This design was run with modified .lib files in place of the original ASAP7 PDK's. Gate delays, capacitances and power were changed (see the excerpt below), so these are not the results of the original ASAP7. The PDK's .lef, .gds and wire RC files are unchanged.

`src/rtl/tdm_demux8.sv`:
```
// ---------------------------------------------------------------------------
// tdm_demux8 : receive end of the 8-channel time-division link.
//
// Samples one serial bit per slot strobe, aligns to the frame sync marker
// carried on slot 0, collects the eight slots of a frame in a shadow
// register and presents them together on o once the frame is complete.
//
// Parameters
//   SYNC_CHECK  1: a missing sync on slot 0 while locked is an error and
//                  forces a re-hunt.  0: sync only (re)aligns the frame.
//
// Ports
//   clk          in   system clock, rising edge
//   rst          in   asynchronous active-high reset
//   en           in   slot strobe; din/sync are sampled only when en=1
//   din          in   serial data bit of the current slot
//   sync         in   frame marker, high with en on the slot-0 bit
//   o[7:0]       out  registered channels, o[0]=channel a ... o[7]=channel h
//   frame_valid  out  one-cycle pulse, o was just loaded with a full frame
//   slot[2:0]    out  slot index the next strobe will write
//   locked       out  high while frame alignment is held
//   sync_err     out  one-cycle pulse on an alignment error
// ---------------------------------------------------------------------------
module tdm_demux8 #(
    parameter int SYNC_CHECK = 1
) (
    input  logic       clk,
    input  logic       rst,
    input  logic       en,
    input  logic       din,
    input  logic       sync,
    output logic [7:0] o,
    output logic       frame_valid,
    output logic [2:0] slot,
    output logic       locked,
    output logic       sync_err
);

    localparam logic [0:0] HUNT   = 1'b0;
    localparam logic [0:0] LOCKED = 1'b1;

    logic [0:0] state_q, state_d;
    logic [2:0] slot_q, slot_d;
    logic [7:0] shadow_q, shadow_d;
    logic [7:0] o_q, o_d;
    logic       fv_q, fv_d;
    logic       err_q, err_d;

    always_comb begin
        state_d  = state_q;
        slot_d   = slot_q;
        shadow_d = shadow_q;
        o_d      = o_q;
        fv_d     = 1'b0;
        err_d    = 1'b0;

        if (en) begin
            if (state_q == HUNT) begin
                // Bits are thrown away until a sync marks slot 0.
                if (sync) begin
                    shadow_d = {7'd0, din};
                    slot_d   = 3'd1;
                    state_d  = LOCKED;
                end
            end else begin
                if (sync && (slot_q != 3'd0)) begin
                    // Early sync: drop the partial frame and restart on this bit.
                    err_d    = 1'b1;
                    shadow_d = {7'd0, din};
                    slot_d   = 3'd1;
                end else if (!sync && (slot_q == 3'd0) && (SYNC_CHECK != 0)) begin
                    // Missing sync: alignment is no longer trusted.
                    err_d   = 1'b1;
                    state_d = HUNT;
                    slot_d  = 3'd0;
                end else begin
                    shadow_d[slot_q] = din;
                    slot_d           = slot_q + 3'd1;
                    // The slot-7 bit completes the frame; o is loaded in one
                    // go so it is never seen partially updated.
                    if (slot_q == 3'd7) begin
                        o_d  = shadow_d;
                        fv_d = 1'b1;
                    end
                end
            end
        end
    end

    always_ff @(posedge clk or posedge rst) begin
        if (rst) begin
            state_q  <= HUNT;
            slot_q   <= 3'd0;
            shadow_q <= 8'h00;
            o_q      <= 8'h00;
            fv_q     <= 1'b0;
            err_q    <= 1'b0;
        end else begin
            state_q  <= state_d;
            slot_q   <= slot_d;
            shadow_q <= shadow_d;
            o_q      <= o_d;
            fv_q     <= fv_d;
            err_q    <= err_d;
        end
    end

    assign o           = o_q;
    assign frame_valid = fv_q;
    assign slot        = slot_q;
    assign locked      = (state_q == LOCKED);
    assign sync_err    = err_q;

endmodule

```
`config.mk`:
```
export PLATFORM = asap7
export DESIGN_NAME = tdm_demux8
export DESIGN_NICKNAME = d
export VERILOG_FILES = /design/src/rtl/tdm_demux8.sv
export SDC_FILE = /design/constraint.sdc
export NUM_CORES = 1
export LEC_CHECK = 0
export BUFFER_PORTS_ARGS = -buffer_cell BUFx2_ASAP7_75t_R
export CORE_UTILIZATION = 50
export CORNER = WC
export DETAILED_ROUTE_END_ITERATION = 12
export GPL_TIMING_DRIVEN = 0
export PLACE_DENSITY_LB_ADDON = 0.05
export SYNTH_ARGS = -nofsm -noshare
export SYNTH_HDL_FRONTEND = slang
export SYNTH_SLANG_ARGS = --single-unit
export WC_NLDM_LIB_FILES = /design/modified/asap7sc7p5t_AO_RVT_SS_nldm_211120.lib /design/modified/asap7sc7p5t_INVBUF_RVT_SS_nldm_220122.lib /design/modified/asap7sc7p5t_OA_RVT_SS_nldm_211120.lib /design/modified/asap7sc7p5t_SIMPLE_RVT_SS_nldm_211120.lib /design/modified/asap7sc7p5t_SEQ_RVT_SS_nldm_220123.lib
```
`constraint.sdc`:
```
# times in ps, capacitances in fF
create_clock -name clk -period 1280 [get_ports clk]
set_clock_uncertainty 15 [all_clocks]
set_input_delay 128 -clock clk [delete_from_list [all_inputs] [get_ports clk]]
set_output_delay 128 -clock clk [all_outputs]
set_load 2 [all_outputs]
```
`asap7_excerpts/config.mk`:
```
# Excerpt of asap7/config.mk
# The design's config.mk overrides what is set with ?=.
export DONT_USE_CELLS          = *x1p*_ASAP7* *xp*_ASAP7*
export DONT_USE_CELLS          += SDF* ICG*
export MIN_ROUTING_LAYER       ?= M2
export MIN_CLK_ROUTING_LAYER   ?= M4
export MAX_ROUTING_LAYER       ?= M7
```
`asap7_excerpts/tech.lef`:
```
# Excerpt of asap7/lef/asap7_tech_1x_201209.lef
LAYER M1
  TYPE ROUTING ;
  DIRECTION VERTICAL ;
  PITCH 0.036 ;
  WIDTH 0.018 ;
END M1
LAYER M2
  TYPE ROUTING ;
  DIRECTION HORIZONTAL ;
  WIDTH 0.018 ;
  PITCH 0.045 0.036 ;
END M2
LAYER M3
  TYPE ROUTING ;
  DIRECTION VERTICAL ;
  PITCH 0.036 ;
  WIDTH 0.018 ;
END M3
LAYER M4
  TYPE ROUTING ;
  DIRECTION HORIZONTAL ;
  PITCH 0.048 ;
  WIDTH 0.024 ;
END M4
LAYER M5
  TYPE ROUTING ;
  DIRECTION VERTICAL ;
  PITCH 0.048 ;
  WIDTH 0.024 ;
END M5
LAYER M6
  TYPE ROUTING ;
  DIRECTION HORIZONTAL ;
  PITCH 0.064 ;
  WIDTH 0.032 ;
END M6
LAYER M7
  TYPE ROUTING ;
  DIRECTION VERTICAL ;
  PITCH 0.064 ;
  WIDTH 0.032 ;
  TYPE ROUTING ;
  DIRECTION VERTICAL ;
END M7
# Excerpt of asap7/lef/asap7sc7p5t_28_R_1x_220121a.lef
SITE asap7sc7p5t
  CLASS CORE ;
  SIZE 0.054 BY 0.270 ;
END asap7sc7p5t
```
`asap7_excerpts/setRC.tcl`:
```
# Excerpt of asap7/setRC.tcl
# kohm/um and fF/um, for estimates until the routed wires are extracted.
set_layer_rc -layer M2 -resistance 4.62311E-02 -capacitance 1.84542E-01
set_layer_rc -layer M3 -resistance 3.63251E-02 -capacitance 1.53955E-01
set_layer_rc -layer M4 -resistance 2.03083E-02 -capacitance 1.89434E-01
set_layer_rc -layer M5 -resistance 1.93005E-02 -capacitance 1.71593E-01
set_layer_rc -layer M6 -resistance 1.18619E-02 -capacitance 1.76146E-01
set_layer_rc -layer M7 -resistance 1.25311E-02 -capacitance 1.47030E-01
set_wire_rc -signal -resistance 3.23151E-02 -capacitance 1.73323E-01
set_wire_rc -clock -resistance 5.13971E-02 -capacitance 1.44549E-01
```
`asap7_excerpts/modified/cells.lib`:
```
/* modified .lib (not the original values) */
/* Excerpt of the modified library that the flow read. It holds, for a selection of cell families,
   the type with the most instances after synthesis of the first run. Some cells of the worst setup
   path after synthesis of the first run are included. Some of that path's arcs have their delay
   table, with only the index points near the path's slews and loads. Where several tables fit an
   arc's edges, the slowest sets its delay; tables that set no delay on this path are left out. The
   other tables are samples, cut to their first index points. All files have the units and
   conditions of the first. Other cells, attributes and tables are omitted. */
/* /design/modified/asap7sc7p5t_AO_RVT_SS_nldm_211120.lib (modified) */
library (asap7sc7p5t_AO_RVT_SS_nldm_211120) {
  delay_model : table_lookup;
  capacitive_load_unit (1,ff);
  leakage_power_unit : "1pW";
  time_unit : "1ps";
  voltage_unit : "1V";
  nom_voltage : 0.63;
  lu_table_template (delay_template_7x7_x1) {
    variable_1 : input_net_transition;
    variable_2 : total_output_net_capacitance;
  }
  power_lut_template (power_template_7x7_x1) {
    variable_1 : input_transition_time;
    variable_2 : total_output_net_capacitance;
  }
  cell (AO21x1_ASAP7_75t_R) {
    area : 0.08748;
    leakage_power () {
      value : 1116.9;
    }
    pin (Y) {
      direction : output;
      function : "(A1 * A2) + (B)";
      timing () {
        related_pin : "B";
        timing_sense : positive_unate;
        timing_type : combinational;
        when : "(!A1 * A2)";
        cell_rise (delay_template_7x7_x1) {
          index_1 ("20, 40");
          index_2 ("0.72, 1.44");
          values ( \
            "41.2559, 49.3792", \
            "50.6167, 58.8553" \
          );
        }
      }
      internal_power () {
        related_pin : "B";
        when : "(!A1 * !A2)";
        rise_power (power_template_7x7_x1) {
          index_1 ("5, 10");
          index_2 ("0.72, 1.44, 2.88");
          values ( \
            "0.0866958, 0.0895398, 0.0917133", \
            "0.0841845, 0.0871386, 0.0895174" \
          );
        }
      }
    }
    pin (A1) {
      direction : input;
      capacitance : 0.43733;
    }
    pin (A2) {
      direction : input;
      capacitance : 0.449014;
    }
    pin (B) {
      direction : input;
      capacitance : 0.44977;
    }
  }
  cell (AO32x1_ASAP7_75t_R) {
    area : 0.11664;
    pin (Y) {
      direction : output;
      function : "(A1 * A2 * A3) + (B1 * B2)";
      timing () {
        related_pin : "A2";
        timing_sense : positive_unate;
        timing_type : combinational;
        when : "(A1 * A3 * B1 * !B2)";
        cell_rise (delay_template_7x7_x1) {
          index_1 ("20, 40, 80");
          index_2 ("0.72, 1.44");
          values ( \
            "60.3466, 70.0788", \
            "68.4719, 78.2428", \
            "81.5659, 91.5347" \
          );
        }
      }
    }
    pin (A1) {
      direction : input;
      capacitance : 0.396931;
    }
    pin (A2) {
      direction : input;
      capacitance : 0.325426;
    }
    pin (A3) {
      direction : input;
      capacitance : 0.366481;
    }
    pin (B1) {
      direction : input;
      capacitance : 0.353083;
    }
    pin (B2) {
      direction : input;
      capacitance : 0.31713;
    }
  }
}
/* /design/modified/asap7sc7p5t_INVBUF_RVT_SS_nldm_220122.lib (modified) */
library (asap7sc7p5t_INVBUF_RVT_SS_nldm_211120) {
  lu_table_template (delay_template_7x7_x1) {
    variable_1 : input_net_transition;
    variable_2 : total_output_net_capacitance;
  }
  power_lut_template (power_template_7x7_x1) {
    variable_1 : input_transition_time;
    variable_2 : total_output_net_capacitance;
  }
  cell (BUFx12f_ASAP7_75t_R) {
    area : 0.26244;
    leakage_power () {
      value : 7355.01;
    }
    pin (Y) {
      direction : output;
      function : "A";
    }
    pin (A) {
      direction : input;
      capacitance : 1.82766;
    }
  }
  cell (BUFx3_ASAP7_75t_R) {
    area : 0.08748;
    pin (Y) {
      direction : output;
      function : "A";
      timing () {
        related_pin : "A";
        timing_sense : positive_unate;
        timing_type : combinational;
        cell_rise (delay_template_7x7_x1) {
          index_1 ("20, 40");
          index_2 ("1.44, 2.88");
          values ( \
            "44.5147, 50.6384", \
            "55.5117, 61.706" \
          );
        }
      }
    }
    pin (A) {
      direction : input;
      capacitance : 0.493674;
    }
  }
  cell (BUFx6f_ASAP7_75t_R) {
    area : 0.1458;
    pin (Y) {
      direction : output;
      function : "A";
      timing () {
        related_pin : "A";
        timing_sense : positive_unate;
        timing_type : combinational;
        cell_fall (delay_template_7x7_x1) {
          index_1 ("40, 80");
          index_2 ("2.88, 5.76");
          values ( \
            "58.5296, 64.1178", \
            "75.1459, 81.1543" \
          );
        }
      }
    }
    pin (A) {
      direction : input;
      capacitance : 0.940162;
    }
  }
  cell (INVx1_ASAP7_75t_R) {
    area : 0.04374;
    leakage_power () {
      value : 403.08;
    }
    pin (Y) {
      direction : output;
      function : "!A";
      internal_power () {
        related_pin : "A";
        rise_power (power_template_7x7_x1) {
          index_1 ("5, 10, 20");
          index_2 ("0.72, 1.44, 2.88");
          values ( \
            "0.0604034, 0.0613359, 0.0619987", \
            "0.0586767, 0.0600058, 0.0607872", \
            "0.0566982, 0.0576171, 0.0585963" \
          );
        }
      }
    }
    pin (A) {
      direction : input;
      capacitance : 0.474588;
    }
  }
  cell (INVx6_ASAP7_75t_R) {
    area : 0.11664;
    pin (Y) {
      direction : output;
      function : "!A";
      timing () {
        related_pin : "A";
        timing_sense : negative_unate;
        timing_type : combinational;
        cell_rise (delay_template_7x7_x1) {
          index_1 ("20, 40");
          index_2 ("5.76, 11.52");
          values ( \
            "22.3324, 30.8062", \
            "29.7629, 40.8466" \
          );
        }
      }
    }
    pin (A) {
      direction : input;
      capacitance : 2.65017;
    }
  }
}
/* /design/modified/asap7sc7p5t_OA_RVT_SS_nldm_211120.lib (modified) */
library (asap7sc7p5t_OA_RVT_SS_nldm_211120) {
  lu_table_template (delay_template_7x7_x1) {
    variable_1 : input_net_transition;
    variable_2 : total_output_net_capacitance;
  }
  cell (OA21x2_ASAP7_75t_R) {
    area : 0.10206;
    leakage_power () {
      value : 1672.11;
    }
    pin (Y) {
      direction : output;
      function : "(A1 * B) + (A2 * B)";
      timing () {
        related_pin : "A1";
        timing_sense : positive_unate;
        timing_type : combinational;
        cell_rise (delay_template_7x7_x1) {
          index_1 ("5, 10, 20");
          index_2 ("1.44, 2.88");
          values ( \
            "48.6177, 57.9592", \
            "51.0827, 60.4371", \
            "56.6409, 65.9508" \
          );
        }
      }
    }
    pin (A1) {
      direction : input;
      capacitance : 0.441184;
    }
    pin (A2) {
      direction : input;
      capacitance : 0.466915;
    }
    pin (B) {
      direction : input;
      capacitance : 0.457183;
    }
  }
}
/* /design/modified/asap7sc7p5t_SIMPLE_RVT_SS_nldm_211120.lib (modified) */
library (asap7sc7p5t_SIMPLE_RVT_SS_nldm_211120) {
  lu_table_template (delay_template_7x7_x1) {
    variable_1 : input_net_transition;
    variable_2 : total_output_net_capacitance;
  }
  cell (AND4x1_ASAP7_75t_R) {
    area : 0.10206;
    leakage_power () {
      value : 843.874;
    }
    pin (Y) {
      direction : output;
      function : "(A * B * C * D)";
      timing () {
        related_pin : "B";
        timing_sense : positive_unate;
        timing_type : combinational;
        cell_rise (delay_template_7x7_x1) {
          index_1 ("20, 40");
          index_2 ("0.72, 1.44, 2.88");
          values ( \
            "47.2375, 54.2275, 65.8596", \
            "52.3156, 59.1446, 70.755" \
          );
        }
      }
    }
    pin (A) {
      direction : input;
      capacitance : 0.447979;
    }
    pin (B) {
      direction : input;
      capacitance : 0.413862;
    }
    pin (C) {
      direction : input;
      capacitance : 0.41092;
    }
    pin (D) {
      direction : input;
      capacitance : 0.42645;
    }
  }
  cell (NAND2x1_ASAP7_75t_R) {
    area : 0.08748;
    leakage_power () {
      value : 571.144;
    }
    pin (Y) {
      direction : output;
      function : "(!A) + (!B)";
      timing () {
        related_pin : "A";
        timing_sense : negative_unate;
        timing_type : combinational;
        cell_rise (delay_template_7x7_x1) {
          index_1 ("5, 10");
          index_2 ("0.72, 1.44, 2.88");
          values ( \
            "12.8318, 16.9005, 24.8667", \
            "14.2412, 18.345, 26.3441" \
          );
        }
      }
    }
    pin (A) {
      direction : input;
      capacitance : 0.980393;
    }
    pin (B) {
      direction : input;
      capacitance : 0.979911;
    }
  }
  cell (NOR2x1_ASAP7_75t_R) {
    area : 0.08748;
    leakage_power () {
      value : 1095.55;
    }
    pin (Y) {
      direction : output;
      function : "(!A * !B)";
      timing () {
        related_pin : "A";
        timing_sense : negative_unate;
        timing_type : combinational;
        cell_rise (delay_template_7x7_x1) {
          index_1 ("5, 10, 20");
          index_2 ("0.72, 1.44, 2.88");
          values ( \
            "12.4108, 16.5494, 24.7362", \
            "13.8634, 18.0326, 26.2531", \
            "16.378, 20.5784, 28.8489" \
          );
        }
      }
    }
    pin (A) {
      direction : input;
      capacitance : 0.705154;
    }
    pin (B) {
      direction : input;
      capacitance : 0.716741;
    }
  }
  cell (OR3x1_ASAP7_75t_R) {
    area : 0.08748;
    leakage_power () {
      value : 624.905;
    }
    pin (Y) {
      direction : output;
      function : "(A) + (B) + (C)";
      timing () {
        related_pin : "A";
        timing_sense : positive_unate;
        timing_type : combinational;
        cell_rise (delay_template_7x7_x1) {
          index_1 ("5, 10, 20");
          index_2 ("0.72, 1.44");
          values ( \
            "23.101, 28.9532", \
            "25.1952, 31.0763", \
            "29.3717, 35.2216" \
          );
        }
      }
    }
    pin (A) {
      direction : input;
      capacitance : 0.389917;
    }
    pin (B) {
      direction : input;
      capacitance : 0.362741;
    }
    pin (C) {
      direction : input;
      capacitance : 0.363111;
    }
  }
  cell (TIEHIx1_ASAP7_75t_R) {
    area : 0.04374;
    leakage_power () {
      value : 0.688397;
    }
    pin (H) {
      direction : output;
      function : "1";
    }
  }
  cell (XNOR2x2_ASAP7_75t_R) {
    area : 0.16038;
    leakage_power () {
      value : 1967.98;
    }
    pin (Y) {
      direction : output;
      function : "(A * B) + (!A * !B)";
      timing () {
        related_pin : "A";
        timing_sense : positive_unate;
        timing_type : combinational;
        when : "B";
        cell_rise (delay_template_7x7_x1) {
          index_1 ("5, 10, 20");
          index_2 ("1.44, 2.88, 5.76");
          values ( \
            "38.3488, 45.4261, 57.6544", \
            "39.9403, 47.0201, 59.2496", \
            "43.077, 50.1439, 62.3772" \
          );
        }
      }
    }
    pin (A) {
      direction : input;
      capacitance : 0.920235;
    }
    pin (B) {
      direction : input;
      capacitance : 0.875967;
    }
  }
}
/* /design/modified/asap7sc7p5t_SEQ_RVT_SS_nldm_220123.lib (modified) */
library (asap7sc7p5t_SEQ_RVT_SS_nldm_220123) {
  lu_table_template (delay_template_7x7) {
    variable_1 : input_net_transition;
    variable_2 : total_output_net_capacitance;
  }
  power_lut_template (passive_power_template_7x1) {
    variable_1 : input_transition_time;
  }
  cell (DFFASRHQNx1_ASAP7_75t_R) {
    area : 0.37908;
    leakage_power () {
      value : 3083.38;
    }
    pin (QN) {
      direction : output;
      function : "IQN";
      timing () {
        related_pin : "CLK";
        timing_sense : non_unate;
        timing_type : rising_edge;
        cell_fall (delay_template_7x7) {
          index_1 ("5, 10");
          index_2 ("0.72, 1.44, 2.88");
          values ( \
            "118.108, 131.857, 152.724", \
            "120.801, 134.581, 155.452" \
          );
        }
      }
    }
    pin (CLK) {
      direction : input;
      capacitance : 0.399263;
      internal_power () {
        when : "(!D * !RESETN * !SETN * !QN)";
        rise_power (passive_power_template_7x1) {
          index_1 ("5, 10");
          values ( \
            "0.2059, 0.204375" \
          );
        }
      }
    }
    pin (D) {
      direction : input;
      capacitance : 0.485586;
    }
    pin (RESETN) {
      direction : input;
      capacitance : 0.647703;
    }
    pin (SETN) {
      direction : input;
      capacitance : 0.944297;
    }
    ff (IQN,IQNN) {
      clear : "!SETN";
      clocked_on : "CLK";
      next_state : "!D";
      preset : "!RESETN";
    }
  }
}
```
Results with the modified .lib:
### After elaboration in Yosys (flattened, before gate mapping)

Cells that the tools add are included.

* register bits: 22
* input port bits: 5
* output and inout bits: 14
* word-level logic and storage cells: 47

* $add $sub $neg: 1
* magnitude comparators: 2
* eq/ne operators: 2
* multiplexer cells: 24
* bitwise operators: 2
* reductions and logical operators: 10

Operator list (count)
* $mux W8: 4
* $mux W1: 14
* $mux W3: 4
* $bwmux W8: 1
* $reduce_and A5 Y1: 1
* $lt A3 B4 Y1 const B: 1
* $add A3 B1 Y3 const B: 1
* $demux W1 S3: 1
* $eq A3 B3 Y1 const B: 1
* $ge A3 B1 Y1 const B: 1
* $logic_and A1 B1 Y1: 3
* $logic_not A3 Y1: 1
* $ne A3 B3 Y1 const B: 1
* $reduce_and A3 Y1: 1
* $reduce_bool A3 Y1: 1
* $not A1 Y1: 2
* $reduce_and A2 Y1: 1
* $reduce_bool A2 Y1: 1
* $logic_not A1 Y1: 1

### Longest topological paths before layout

Gate-level depths: netlist of the first run.

* word-level depth: 8
* mapped depth: 6

### Least setup slack after synthesis of the first run

No wires, ideal clock.

* path kind: reg2reg
* from: reg slot_q[1], in the netlist slot[1]
* to: reg shadow_q[6]
* library setup time: 51.5 ps
* arrival time: 429.7 ps
* data required time: 1213.5 ps
* slack: 783.9 ps
* cell stages (with the launch flop): 7
* clock period less this slack: 496.1 ps
* cell sequence: DFFASRHQNx1 > BUFx6f > INVx6 > AND4x1 > AO21x1 > AO32x1 > BUFx3

* cells in the longest elaborated chain, start to end: 8
* elaborated cells between the ends (all ways): 15

Ends and longest elaborated chain
* start: declaration: RTL line 43 `logic [2:0] slot_q, slot_d;`
* start signal: assignment: RTL line 100 `slot_q <= slot_d;`
* $lt A3 B4 Y1 (not written as such) / $ge A3 B1 Y1 (equally long branches): RTL line 77 `shadow_d[slot_q] = din;`
* $logic_and A1 B1 Y1 (not written as such): RTL line 77
* $mux W1 (not written as such): RTL line 77
* $demux W1 S3: RTL line 77
* $bwmux W8: RTL line 77
* $mux W8: RTL line 71 `end else if (!sync && (slot_q == 3'd0) && (SYNC_CHECK != 0)) begin`
* $mux W8: RTL line 66 `if (sync && (slot_q != 3'd0)) begin`
* $mux W8: RTL line 58 `if (state_q == HUNT) begin`
* end signal: assignment: RTL line 101 `shadow_q <= shadow_d;`
* end: declaration: RTL line 44 `logic [7:0] shadow_q, shadow_d;`

Several ways; a longest one is shown, not always the timed one. The select of a mux whose other input is x is not followed.
A chain may end at the register's enable or synchronous reset.

### Worst setup path in the final report of the first run

* from: reg slot_q[1], in the netlist slot[1]
* to: out slot[1]

RTL lines
* end: declaration: RTL line 34 `output logic [2:0] slot,`

No word-level cell between the ends.

### The excerpt's cells in the synthesized netlist of the first run

Cells by type
* DFFASRHQNx1: count 21, area of all instances 7.961 um2
* INVx1: count 14, area of all instances 0.612 um2
* AO21x1: count 13, area of all instances 1.137 um2
* NAND2x1: count 7, area of all instances 0.612 um2
* OR3x1: count 7, area of all instances 0.612 um2
* OA21x2: count 6, area of all instances 0.612 um2
* NOR2x1: count 5, area of all instances 0.437 um2
* AND4x1: count 4, area of all instances 0.408 um2
* BUFx12f: count 2, area of all instances 0.525 um2
* BUFx6f: count 2, area of all instances 0.292 um2
* BUFx3: count 2, area of all instances 0.175 um2
* XNOR2x2: count 1, area of all instances 0.160 um2
* AO32x1: count 1, area of all instances 0.117 um2
* INVx6: count 1, area of all instances 0.117 um2
* TIEHIx1: count 1, area of all instances 0.044 um2
* types not in the excerpt (12): count 27, area of all instances 2.960 um2
* total: count 114, area of all instances 16.782 um2

### Cell delays on the worst setup path before layout of the first run

No wires, ideal clock.

* path kind: reg2reg
* launch clock arrival: 0.0 ps

Arc by arc
* DFFASRHQNx1: arc CLK->QN, transitions rise->fall, input slew 0.0 ps, load capacitance 2.06 fF, cell delay 138.1 ps
* BUFx6f: arc A->Y, transitions fall->fall, input slew 75.6 ps, load capacitance 5.67 fF, cell delay 79.1 ps
* INVx6: arc A->Y, transitions fall->rise, input slew 32.1 ps, load capacitance 4.34 fF, cell delay 24.3 ps
* AND4x1: arc B->Y, transitions rise->rise, input slew 27.0 ps, load capacitance 0.45 fF, cell delay 46.4 ps
* AO21x1: arc B->Y, transitions rise->rise, input slew 21.4 ps, load capacitance 0.33 fF, cell delay 37.4 ps
* AO32x1: arc A2->Y, transitions rise->rise, input slew 21.0 ps, load capacitance 0.49 fF, cell delay 57.7 ps
* BUFx3: arc A->Y, transitions rise->rise, input slew 31.2 ps, load capacitance 0.49 fF, cell delay 46.6 ps

* arrival time: 429.7 ps
* data required time: 1213.5 ps
* slack: 783.9 ps

Results with the modified .lib:
==> results of run 1 <==
stage by stage:
stage	utilization [%]	cells	total power [mW]	setup slack [ps]	hold slack (ps)
after detailed placement	62.7	195	0.0341	760	113
after CTS	63.8	200	0.0400	673	31.2
after floorplan	-	134	0.0307	784	108
after global routing	63.8	200	0.0416	658	26.7
final	63.8	200	0.0397	676	33.0
after global placement	62.2	194	0.0339	761	112
Yosys cell counts (all sizes together), types with 2 or more instances:
cell type / n / area (µm²)
DFFASRHQN: 21 / 7.96
INV: 21 / 1.12
AO21: 14 / 1.24
AND4: 7 / 0.758
NAND2: 7 / 0.612
OR3: 7 / 0.612
BUF: 6 / 0.991
OA21: 6 / 0.612
NOR2: 5 / 0.437
AOI21: 4 / 0.467
OAI22: 4 / 0.583
AND2: 2 / 0.175
AND3: 2 / 0.175
OR2: 2 / 0.175
tightest hold or removal path: cells and delay by family:
kind	cells	cell delay, ps
buf+inv	3	130
registers in the layout, summed over array words and instances, names as in the netlist:
signal and flops:
o 8, shadow_q 7, slot 3, frame_valid 1, locked 1, sync_err 1
layer usage:
layer | share of wire, % | track usage [%] | vias up | routed length (µm)
M4 | 6.7 | 2.03 | 12 | 18
M6 | 0 | 0 | 0 | 0
M7 | 0 | 0 | - | 0
M5 | 3.0 | 2.18 | 0 | 8
M1 | - | - | 446 | -
M2 | 40 | 12.6 | 602 | 108
M3 | 49 | 12.5 | 46 | 131
final cells by class:
cell class,count,area (µm²),area share (%)
sequential,21,7.96,38.4
multi-input combinational,65,6.66,32.2
timing repair buffer,20,1.53,7.39
tap,42,1.22,5.91
inverter,21,1.14,5.49
buffer,6,0.991,4.79
tie,21,0.919,4.43
clock buffer,3,0.219,1.06
clock inverter,1,0.0729,0.352
how the worst min path moves through the flow:
stage | from | slack [ps] | to | cells after the start
2_1_floorplan | shadow_q[4] | 108 | shadow_q[4] | 1
3_5_place_dp | shadow_q[4] | 113 | shadow_q[4] | 1
4_1_cts | rst | 31 | o[5] | 3
5_1_grt | rst | 27 | o[5] | 3
3_3_place_gp | shadow_q[4] | 112 | shadow_q[4] | 1
6_report | rst | 33 | o[5] | 3
kinds of logic after synthesis:
| group | Yosys count | synth area share [%] |
|---|---|---|
| simple gates | 34 | 20.1 |
| compound gates | 30 | 18.7 |
| buf+inv | 27 | 12.6 |
| flops | 21 | 47.4 |
| xor+xnor | 1 | 0.956 |
| other cells | 1 | 0.261 |
power by group through the flow:
stage / Clock, mW / Combinational, mW / Sequential, mW
floorplan: 0 / 0.0148 / 0.0159
global placement: 0 / 0.0178 / 0.0161
detailed placement: 0 / 0.0179 / 0.0162
CTS: 0.00609 / 0.0181 / 0.0158
global route: 0.00653 / 0.0191 / 0.0160
finish: 0.00584 / 0.0180 / 0.0158
timing repair:
item	CTS	global route
hold buffers	1	0
setup buffers	0	0
resized for setup	0	0
setup endpoints to repair	0	0
endpoints found under the hold margin	10	0
==> results.yml, run 1 <==
yosys:
  syn_inst: 114
  ys_ff_latch: 21
  syn-cell-area_um2: 16.8
  yosys_most_used_dff: "DFFASRHQNx1"
  async_reset_ff_share_pct: 100
  syn_area_per_cell_um2: 0.147
  ys_warn_count: 1
  synth_seq_area_share_pct: 47.4
  ys_types: 27
clocking:
  cts_tree: "done"
  clock_sinks: 21
  clk_path_buf_depth: 2
  cts_made_buffers: 3
  ctsHtreeMaxLevel: 1
  clock_latency_ps: 116
  cts.reportedPaths.clkPinSlew_ps: 87
  cts-root-buf: "BUFx2"
floorplanning:
  core-area_um2: 32.5
  ios: 19
  dieArea_um2: 60.7
  fp.dieH_um: 7.79
  start_util_pct: 51.7
  rows: 21
  die_width_um: 7.79
critical_path:
  ff2ff_path_depth: 6
  crit_required_ps: 1137
  rrSetupSlack_ps: 756
  reg2reg_from: "slot[1]"
  arrival_ps: 461
  path_buf_inv: 3
  cp_max_fo: 9
  regToRegEndpoint: "shadow_q[6]"
  crit_chain: "BUFx6f > INVx6 > BUFx2"
  critical_path_depth: 3
  crit_family: "flip-flops"
  crit_path_max_incr_delay_ps: 179
  crit_start: "slot[1]"
  setup.worst_path.end: "slot[1]"
  cp_slowest_cell: "DFFASRHQNx1"
  end_kind: "output pin"
  start_kind: "flip-flop"
  crit_type: "flip-flop to output pin"
sta:
  period_share_pct: 47.2
  rsz0062_at_grt: "no"
  slew_viol_final: 0
  setup_violations: 0
  finalHoldViolCount: 0
  worstMarginPinSlew_ps: 164
  relSlewSlack_pct: 48.8
  fin_tns_setup_ps: 0
  fmax_ghz: 1.66
  period_minus_slack_ps: 604
routing:
  routed_wl_um: 267
  drt_iter0_drc: 28
  wl_per_cell_um: 1.34
  ant_nets: 0
  route.detailed.drc: 0
  firstDrtPassIters: 2
  num_vias: 1106
  via_per_inst: 5.53
pwr:
  pwr_density_cell_mw_per_mm2: 1920
  switching_share_pct: 40.6
  pwr-share-clk_pct: 14.7
  internal_power_mw: 0.0234
  p_sw_mw: 0.0161
  power_leakage_nw: 156
  ir_drop_v: 0.00111
  combPwrFrac_pct: 45.5
  seqPwrFrac_pct: 39.8
final_layout:
  drive_gt1_share_pct: 35.4
  final_common_cell: "BUFx2"
  diodes: 0
  final_cell_mix: "22 x BUFx2, 21 x DFFASRHQNx1, 21 x TIEHIx1"
  nets: 164
  num-fill-cells: 171
  finish.instance_area_um2: 20.7
  area_delta_synth_final_pct: 23.5
global_route:
  grt_pass1_wl_um: 467
  grt_overflow: 0
  grt_pass1_vias: 1078
  grt_max_degree: 13
  track_usage_pct: 5.98
placement:
  gp_congestion: 0.485
  placed_cell_area_um2: 20.4
  portBuffers: 18
  dpl.hpwl_um: 209
job:
  maxCapViolCount: 0
worst_hold_path:
  hp-class: "input port to async pin"
run_status:
  status: "finished, final reports clean"
Power figures use the tool's default switching activity.
==> inputs of run 2 (changes only) <==
Clock period 1280 ps to 610 ps, I/O delays scaled along.
Results with the modified .lib:
==> run 2 against run 1 <==
Compared with the run above: non-clock buffer count rose by 5; routed wire length is 0.37% higher; core utilization increased by 1.1 points; sequential power up 110%; first-iteration DRC count up 14%; sequential share of layout area shrank 0.66 points; cell count increased by 2.5%; critical path depth did not move; sequential cell count stayed put; combinational power rose by 110%; largest power group unchanged.
==> results.yml, run 2 (synthesized netlist as in run 1, its figures left out) <==
run_status:
  status: "finished, final reports clean"
placement:
  placed_cell_area_um2: 20.4
  gp_congestion: 0.485
  dpl.hpwl_um: 209
  portBuffers: 18
pwr:
  pwr_density_cell_mw_per_mm2: 3950
  power_leakage_nw: 159
  ir_drop_v: 0.00233
  power.total_mw: 0.0834
clocking:
  clock_latency_ps: 117
  clock_sinks: 21
  cts.reportedPaths.clkPinSlew_ps: 87
  cts-root-buf: "BUFx2"
  cts_tree: "done"
  post_cts_resized: 0
  clk_path_buf_depth: 2
  cts_made_buffers: 3
  ctsHtreeMaxLevel: 1
final_layout:
  nets: 169
  fin_util_pct: 65.0
  diodes: 0
  final_common_cell: "BUFx2"
  final_cell_mix: "27 x BUFx2, 21 x DFFASRHQNx1, 21 x TIEHIx1"
  multi_input_area_um2: 6.66
  finish.instance_area_um2: 21.1
  layout.area.seq_um2: 7.96
  area_delta_synth_final_pct: 25.6
  num-fill-cells: 169
  largest_reg_flops: 8
  drive_gt1_share_pct: 37.4
routing:
  routed_wl_um: 268
  wl_per_cell_um: 1.31
  wl_m3_um: 132
  ant_nets: 0
  via_per_inst: 5.58
  firstDrtPassIters: 2
  route.m4.wl_um: 21
  route.detailed.drc: 0
  num_vias: 1144
  m2_length_um: 106
  drt_iter0_drc: 32
global_route:
  grt_overflow: 0
  grt_pass1_vias: 1089
  grt_max_degree: 13
  grt_pass1_wl_um: 467
  track_usage_pct: 5.97
floorplanning:
  dieArea_um2: 60.7
  start_util_pct: 51.7
  fp.dieH_um: 7.79
  ios: 19
  die_width_um: 7.79
  rows: 21
  core-area_um2: 32.5
critical_path:
  crit_type: "flip-flop to output pin"
  end_kind: "output pin"
  crit_required_ps: 534
  cp_max_fo: 9
  start_kind: "flip-flop"
  arrival_ps: 461
sta:
  finalHoldViolCount: 0
  relSlewSlack_pct: 49.0
  period_minus_slack_ps: 537
  slew_viol_final: 0
  period_share_pct: 88.0
  worstMarginPinSlew_ps: 163
  fmax_ghz: 1.86
  rsz0062_at_grt: "no"
  setup_violations: 0
  holdWs_ps: 12.0
  fin_tns_setup_ps: 0
job:
  maxCapViolCount: 0
worst_hold_path:
  hp-class: "input port to async pin"
==> run 2: changes by cell type in the layout (fill, tap and decap cells not counted) <==
cell / delta
BUFx2: +5
==> run 2: worst max-delay path: stages (launching register included) <==
cell and delay (ps):
DFFASRHQNx1 180, BUFx6f 83, INVx6 24, BUFx2 57
==> run 2: cell type report <==
class                      count  share of cell area (%)
timing repair buffer          25                    8.99
inverter                      21                    5.39
tie                           21                    4.36
clock inverter                 1                   0.346
sequential                    21                    37.8
clock buffer                   3                    1.04
multi-input combinational     65                    31.6
tap                           42                    5.81
buffer                         6                    4.70
==> run 2: through the flow <==
stage	setup WS (ps)	cells
3_3_place_gp	107	194
6_report	73.2	205
2_1_floorplan	114	134
5_1_grt	55.0	205
4_1_cts	70.4	205
3_5_place_dp	103	195
==> run 2: report_power, final <==
part | switching (mW) | total [mW] | leakage, nW | internal (mW)
Combinational | 0.0207 | 0.0379 | 124 | 0.0172
Sequential | 0.00408 | 0.0331 | 32.6 | 0.0290
Clock | 0.00915 | 0.0123 | 2.44 | 0.00314
Total | 0.0339 | 0.0834 | 159 | 0.0493
==> run 2: layer usage <==
layer | global-route usage [%] | part of all wire (%) | up-vias
M1 | - | - | 456
M2 | 12.4 | 40 | 630
M3 | 12.5 | 49 | 46
M4 | 2.17 | 7.8 | 12
M5 | 2.18 | 3.0 | 0
M6 | 0 | 0 | 0
M7 | 0 | 0 | -
==> run 2: path summary, 6_finish.rpt <==
check | from | endpoint | slack, ps | cells past startpoint
setup / recovery | slot[1] | slot[1] | 73 | 3
hold / removal | rst | o[5] | 12 | 4
setup reg to reg | slot[1] | shadow_q[6] | 86 | 6
hold reg to reg | shadow_q[2] | shadow_q[2] | 108 | 1
max in group asynchronous | rst | slot[2] | 431 | 5
min in group clk | sync | sync_err | 24 | 4
==> run 2: timing repair <==
action,in CTS,in global routing
endpoints found under the hold margin,13,0
setup buffers,0,0
hold buffers,6,0
==> inputs of run 3 (changes only) <==
Settings changed: BUFFER_PORTS_ARGS -buffer_cell BUFx2_ASAP7_75t_R to default, DONT_BUFFER_PORTS from default to 1.
Results with the modified .lib:
==> run 3 against run 2 <==
Compared with the run above: clock power about the same; global-route usage increased by 0.12 points; largest power group unchanged; sequential power about the same; maximum frequency increased by 1.1%; routed wire length increased by 3.7%; setup slack improved by 5.9 ps; count of clock-buffer cells in the layout unchanged; core utilization decreased by 2.2 points; first-iteration DRC count decreased by 13%; cell count decreased by 4.9%.
==> results.yml, run 3 (synthesized netlist as in run 1, its figures left out) <==
placement:
  gp_congestion: 0.472
  portBuffers: 0
  dpl.hpwl_um: 208
clocking:
  clock_sinks: 21
  clock_latency_ps: 115
  cts-root-buf: "BUFx2"
  cts_tree: "done"
  cts.reportedPaths.clkPinSlew_ps: 88
  cts.hold.buffers_added: 14
  ctsHtreeMaxLevel: 1
  post_cts_resized: 0
  clk_path_buf_depth: 2
  cts_made_buffers: 3
  cts_setup_buffers: 0
final_layout:
  fin_util_pct: 62.7
  area_delta_synth_final_pct: 21.3
  largest_reg_flops: 8
  final_cell_mix: "21 x DFFASRHQNx1, 21 x TIEHIx1, 17 x BUFx2"
  layout.area.seq_um2: 7.96
  num-fill-cells: 162
  nets: 159
  multi_input_area_um2: 6.66
  drive_gt1_share_pct: 33.3
  diodes: 0
sta:
  slew_viol_final: 0
  worstMarginPinSlew_ps: 169
  finalHoldViolCount: 0
  fmax_ghz: 1.88
  setup_violations: 0
  period_share_pct: 87.0
  fin_tns_setup_ps: 0
  relSlewSlack_pct: 47.2
  period_minus_slack_ps: 531
  rsz0062_at_grt: "no"
global_route:
  grt_overflow: 0
  top_usage_layer: "M3"
  grt_pass1_vias: 1078
  grt_pass1_wl_um: 465
  track_usage_pct: 6.09
  grt.m3_usage_pct: 13.3
  grt_use_m2_pct: 12.3
  grt_max_degree: 13
  grtUsagem4_pct: 2.17
pwr:
  power.total_mw: 0.0818
  internal_power_mw: 0.0479
  combPwrFrac_pct: 44.5
  power_leakage_nw: 146
  ir_drop_v: 0.00231
  seqPwrFrac_pct: 40.5
  pwr_density_cell_mw_per_mm2: 4020
  pwr-share-clk_pct: 15.0
  p_sw_mw: 0.0338
  switching_share_pct: 41.3
critical_path:
  crit_family: "flip-flops"
  end_kind: "flip-flop"
  cp_max_fo: 10
  cp_common_cell: "BUFx12f"
  crit_path_max_incr_delay_ps: 191
  path_buf_inv: 3
  cp_slowest_cell: "DFFASRHQNx1"
  crit_type: "flip-flop to flip-flop"
  start_kind: "flip-flop"
  crit_required_ps: 669
  crit_chain: "INVx3 > AND5x2 > BUFx12f > BUFx12f > NOR2x1 > AOI21x1"
  arrival_ps: 590
floorplanning:
  rows: 21
  start_util_pct: 51.7
  die_width_um: 7.79
  ios: 19
  fp.dieH_um: 7.79
  dieArea_um2: 60.7
  core-area_um2: 32.5
routing:
  ant_nets: 0
  routed_wl_um: 278
  route.detailed.drc: 0
  via_per_inst: 5.86
  drt_iter0_drc: 28
  wl_per_cell_um: 1.43
  num_vias: 1142
  firstDrtPassIters: 2
run_status:
  status: "finished, final reports clean"
job:
  maxCapViolCount: 0
worst_hold_path:
  hp-class: "input port to flip-flop"
==> run 3: cell type report <==
type | count | share of cell area [%]
well taps | 42 | 6.02
flip-flops and latches | 21 | 39.1
multi-input cells | 65 | 32.7
clock inverters | 1 | 0.358
plain buffers | 6 | 4.87
clock buffers | 3 | 1.07
repair buffers | 15 | 5.73
inverters | 21 | 5.59
tie cells | 21 | 4.51
==> run 3: worst register-to-register path, stage delays in order (launching register included) <==
cell	delay [ps]
DFFASRHQNx1	191
INVx3	62
AND5x2	70
BUFx12f	52
BUFx12f	50
NOR2x1	17
AOI21x1	32
==> run 3: routing by layer <==
metal / vias to the layer above / wire [µm]
M3: 62 / 137
M2: 632 / 105
M4: 12 / 24
M6: 0 / 0
M7: - / 0
M5: 0 / 10
M1: 436 / -
==> run 3: power by group through the flow <==
stage / registers, mW / clock network [mW] / logic [mW]
after floorplan: 0.0334 / 0 / 0.0309
after global placement: 0.0339 / 0 / 0.0341
after detailed placement: 0.0339 / 0 / 0.0346
after CTS: 0.0332 / 0.0128 / 0.0362
after global routing: 0.0335 / 0.0138 / 0.0382
final: 0.0331 / 0.0123 / 0.0364
==> run 3: path summary, 6_finish.rpt <==
kind	depth (start not counted)	slack [ps]	startpoint	to
min in group asynchronous	5	43	rst	frame_valid
max in group asynchronous	5	465	rst	shadow_q[5]
worst min-delay path	4	11	din	shadow_q[5]
worst max register to register	6	79	slot[2]	o[4]
worst max-delay path	6	79	slot[2]	o[4]
worst min register to register	1	108	shadow_q[2]	shadow_q[2]
==> run 3: per-stage QoR <==
step / setup WS, ps / cell area (µm²) / hold WS [ps] / std cells
after floorplan: 114 / 17.7 / 68.5 / 134
after global placement: 101 / 18.9 / 69.5 / 176
after detailed placement: 98.6 / 19.0 / 31.1 / 177
after CTS: 80.2 / 20.4 / 6.95 / 195
after global routing: 67.5 / 20.4 / 6.48 / 195
final: 79.1 / 20.4 / 11.2 / 195
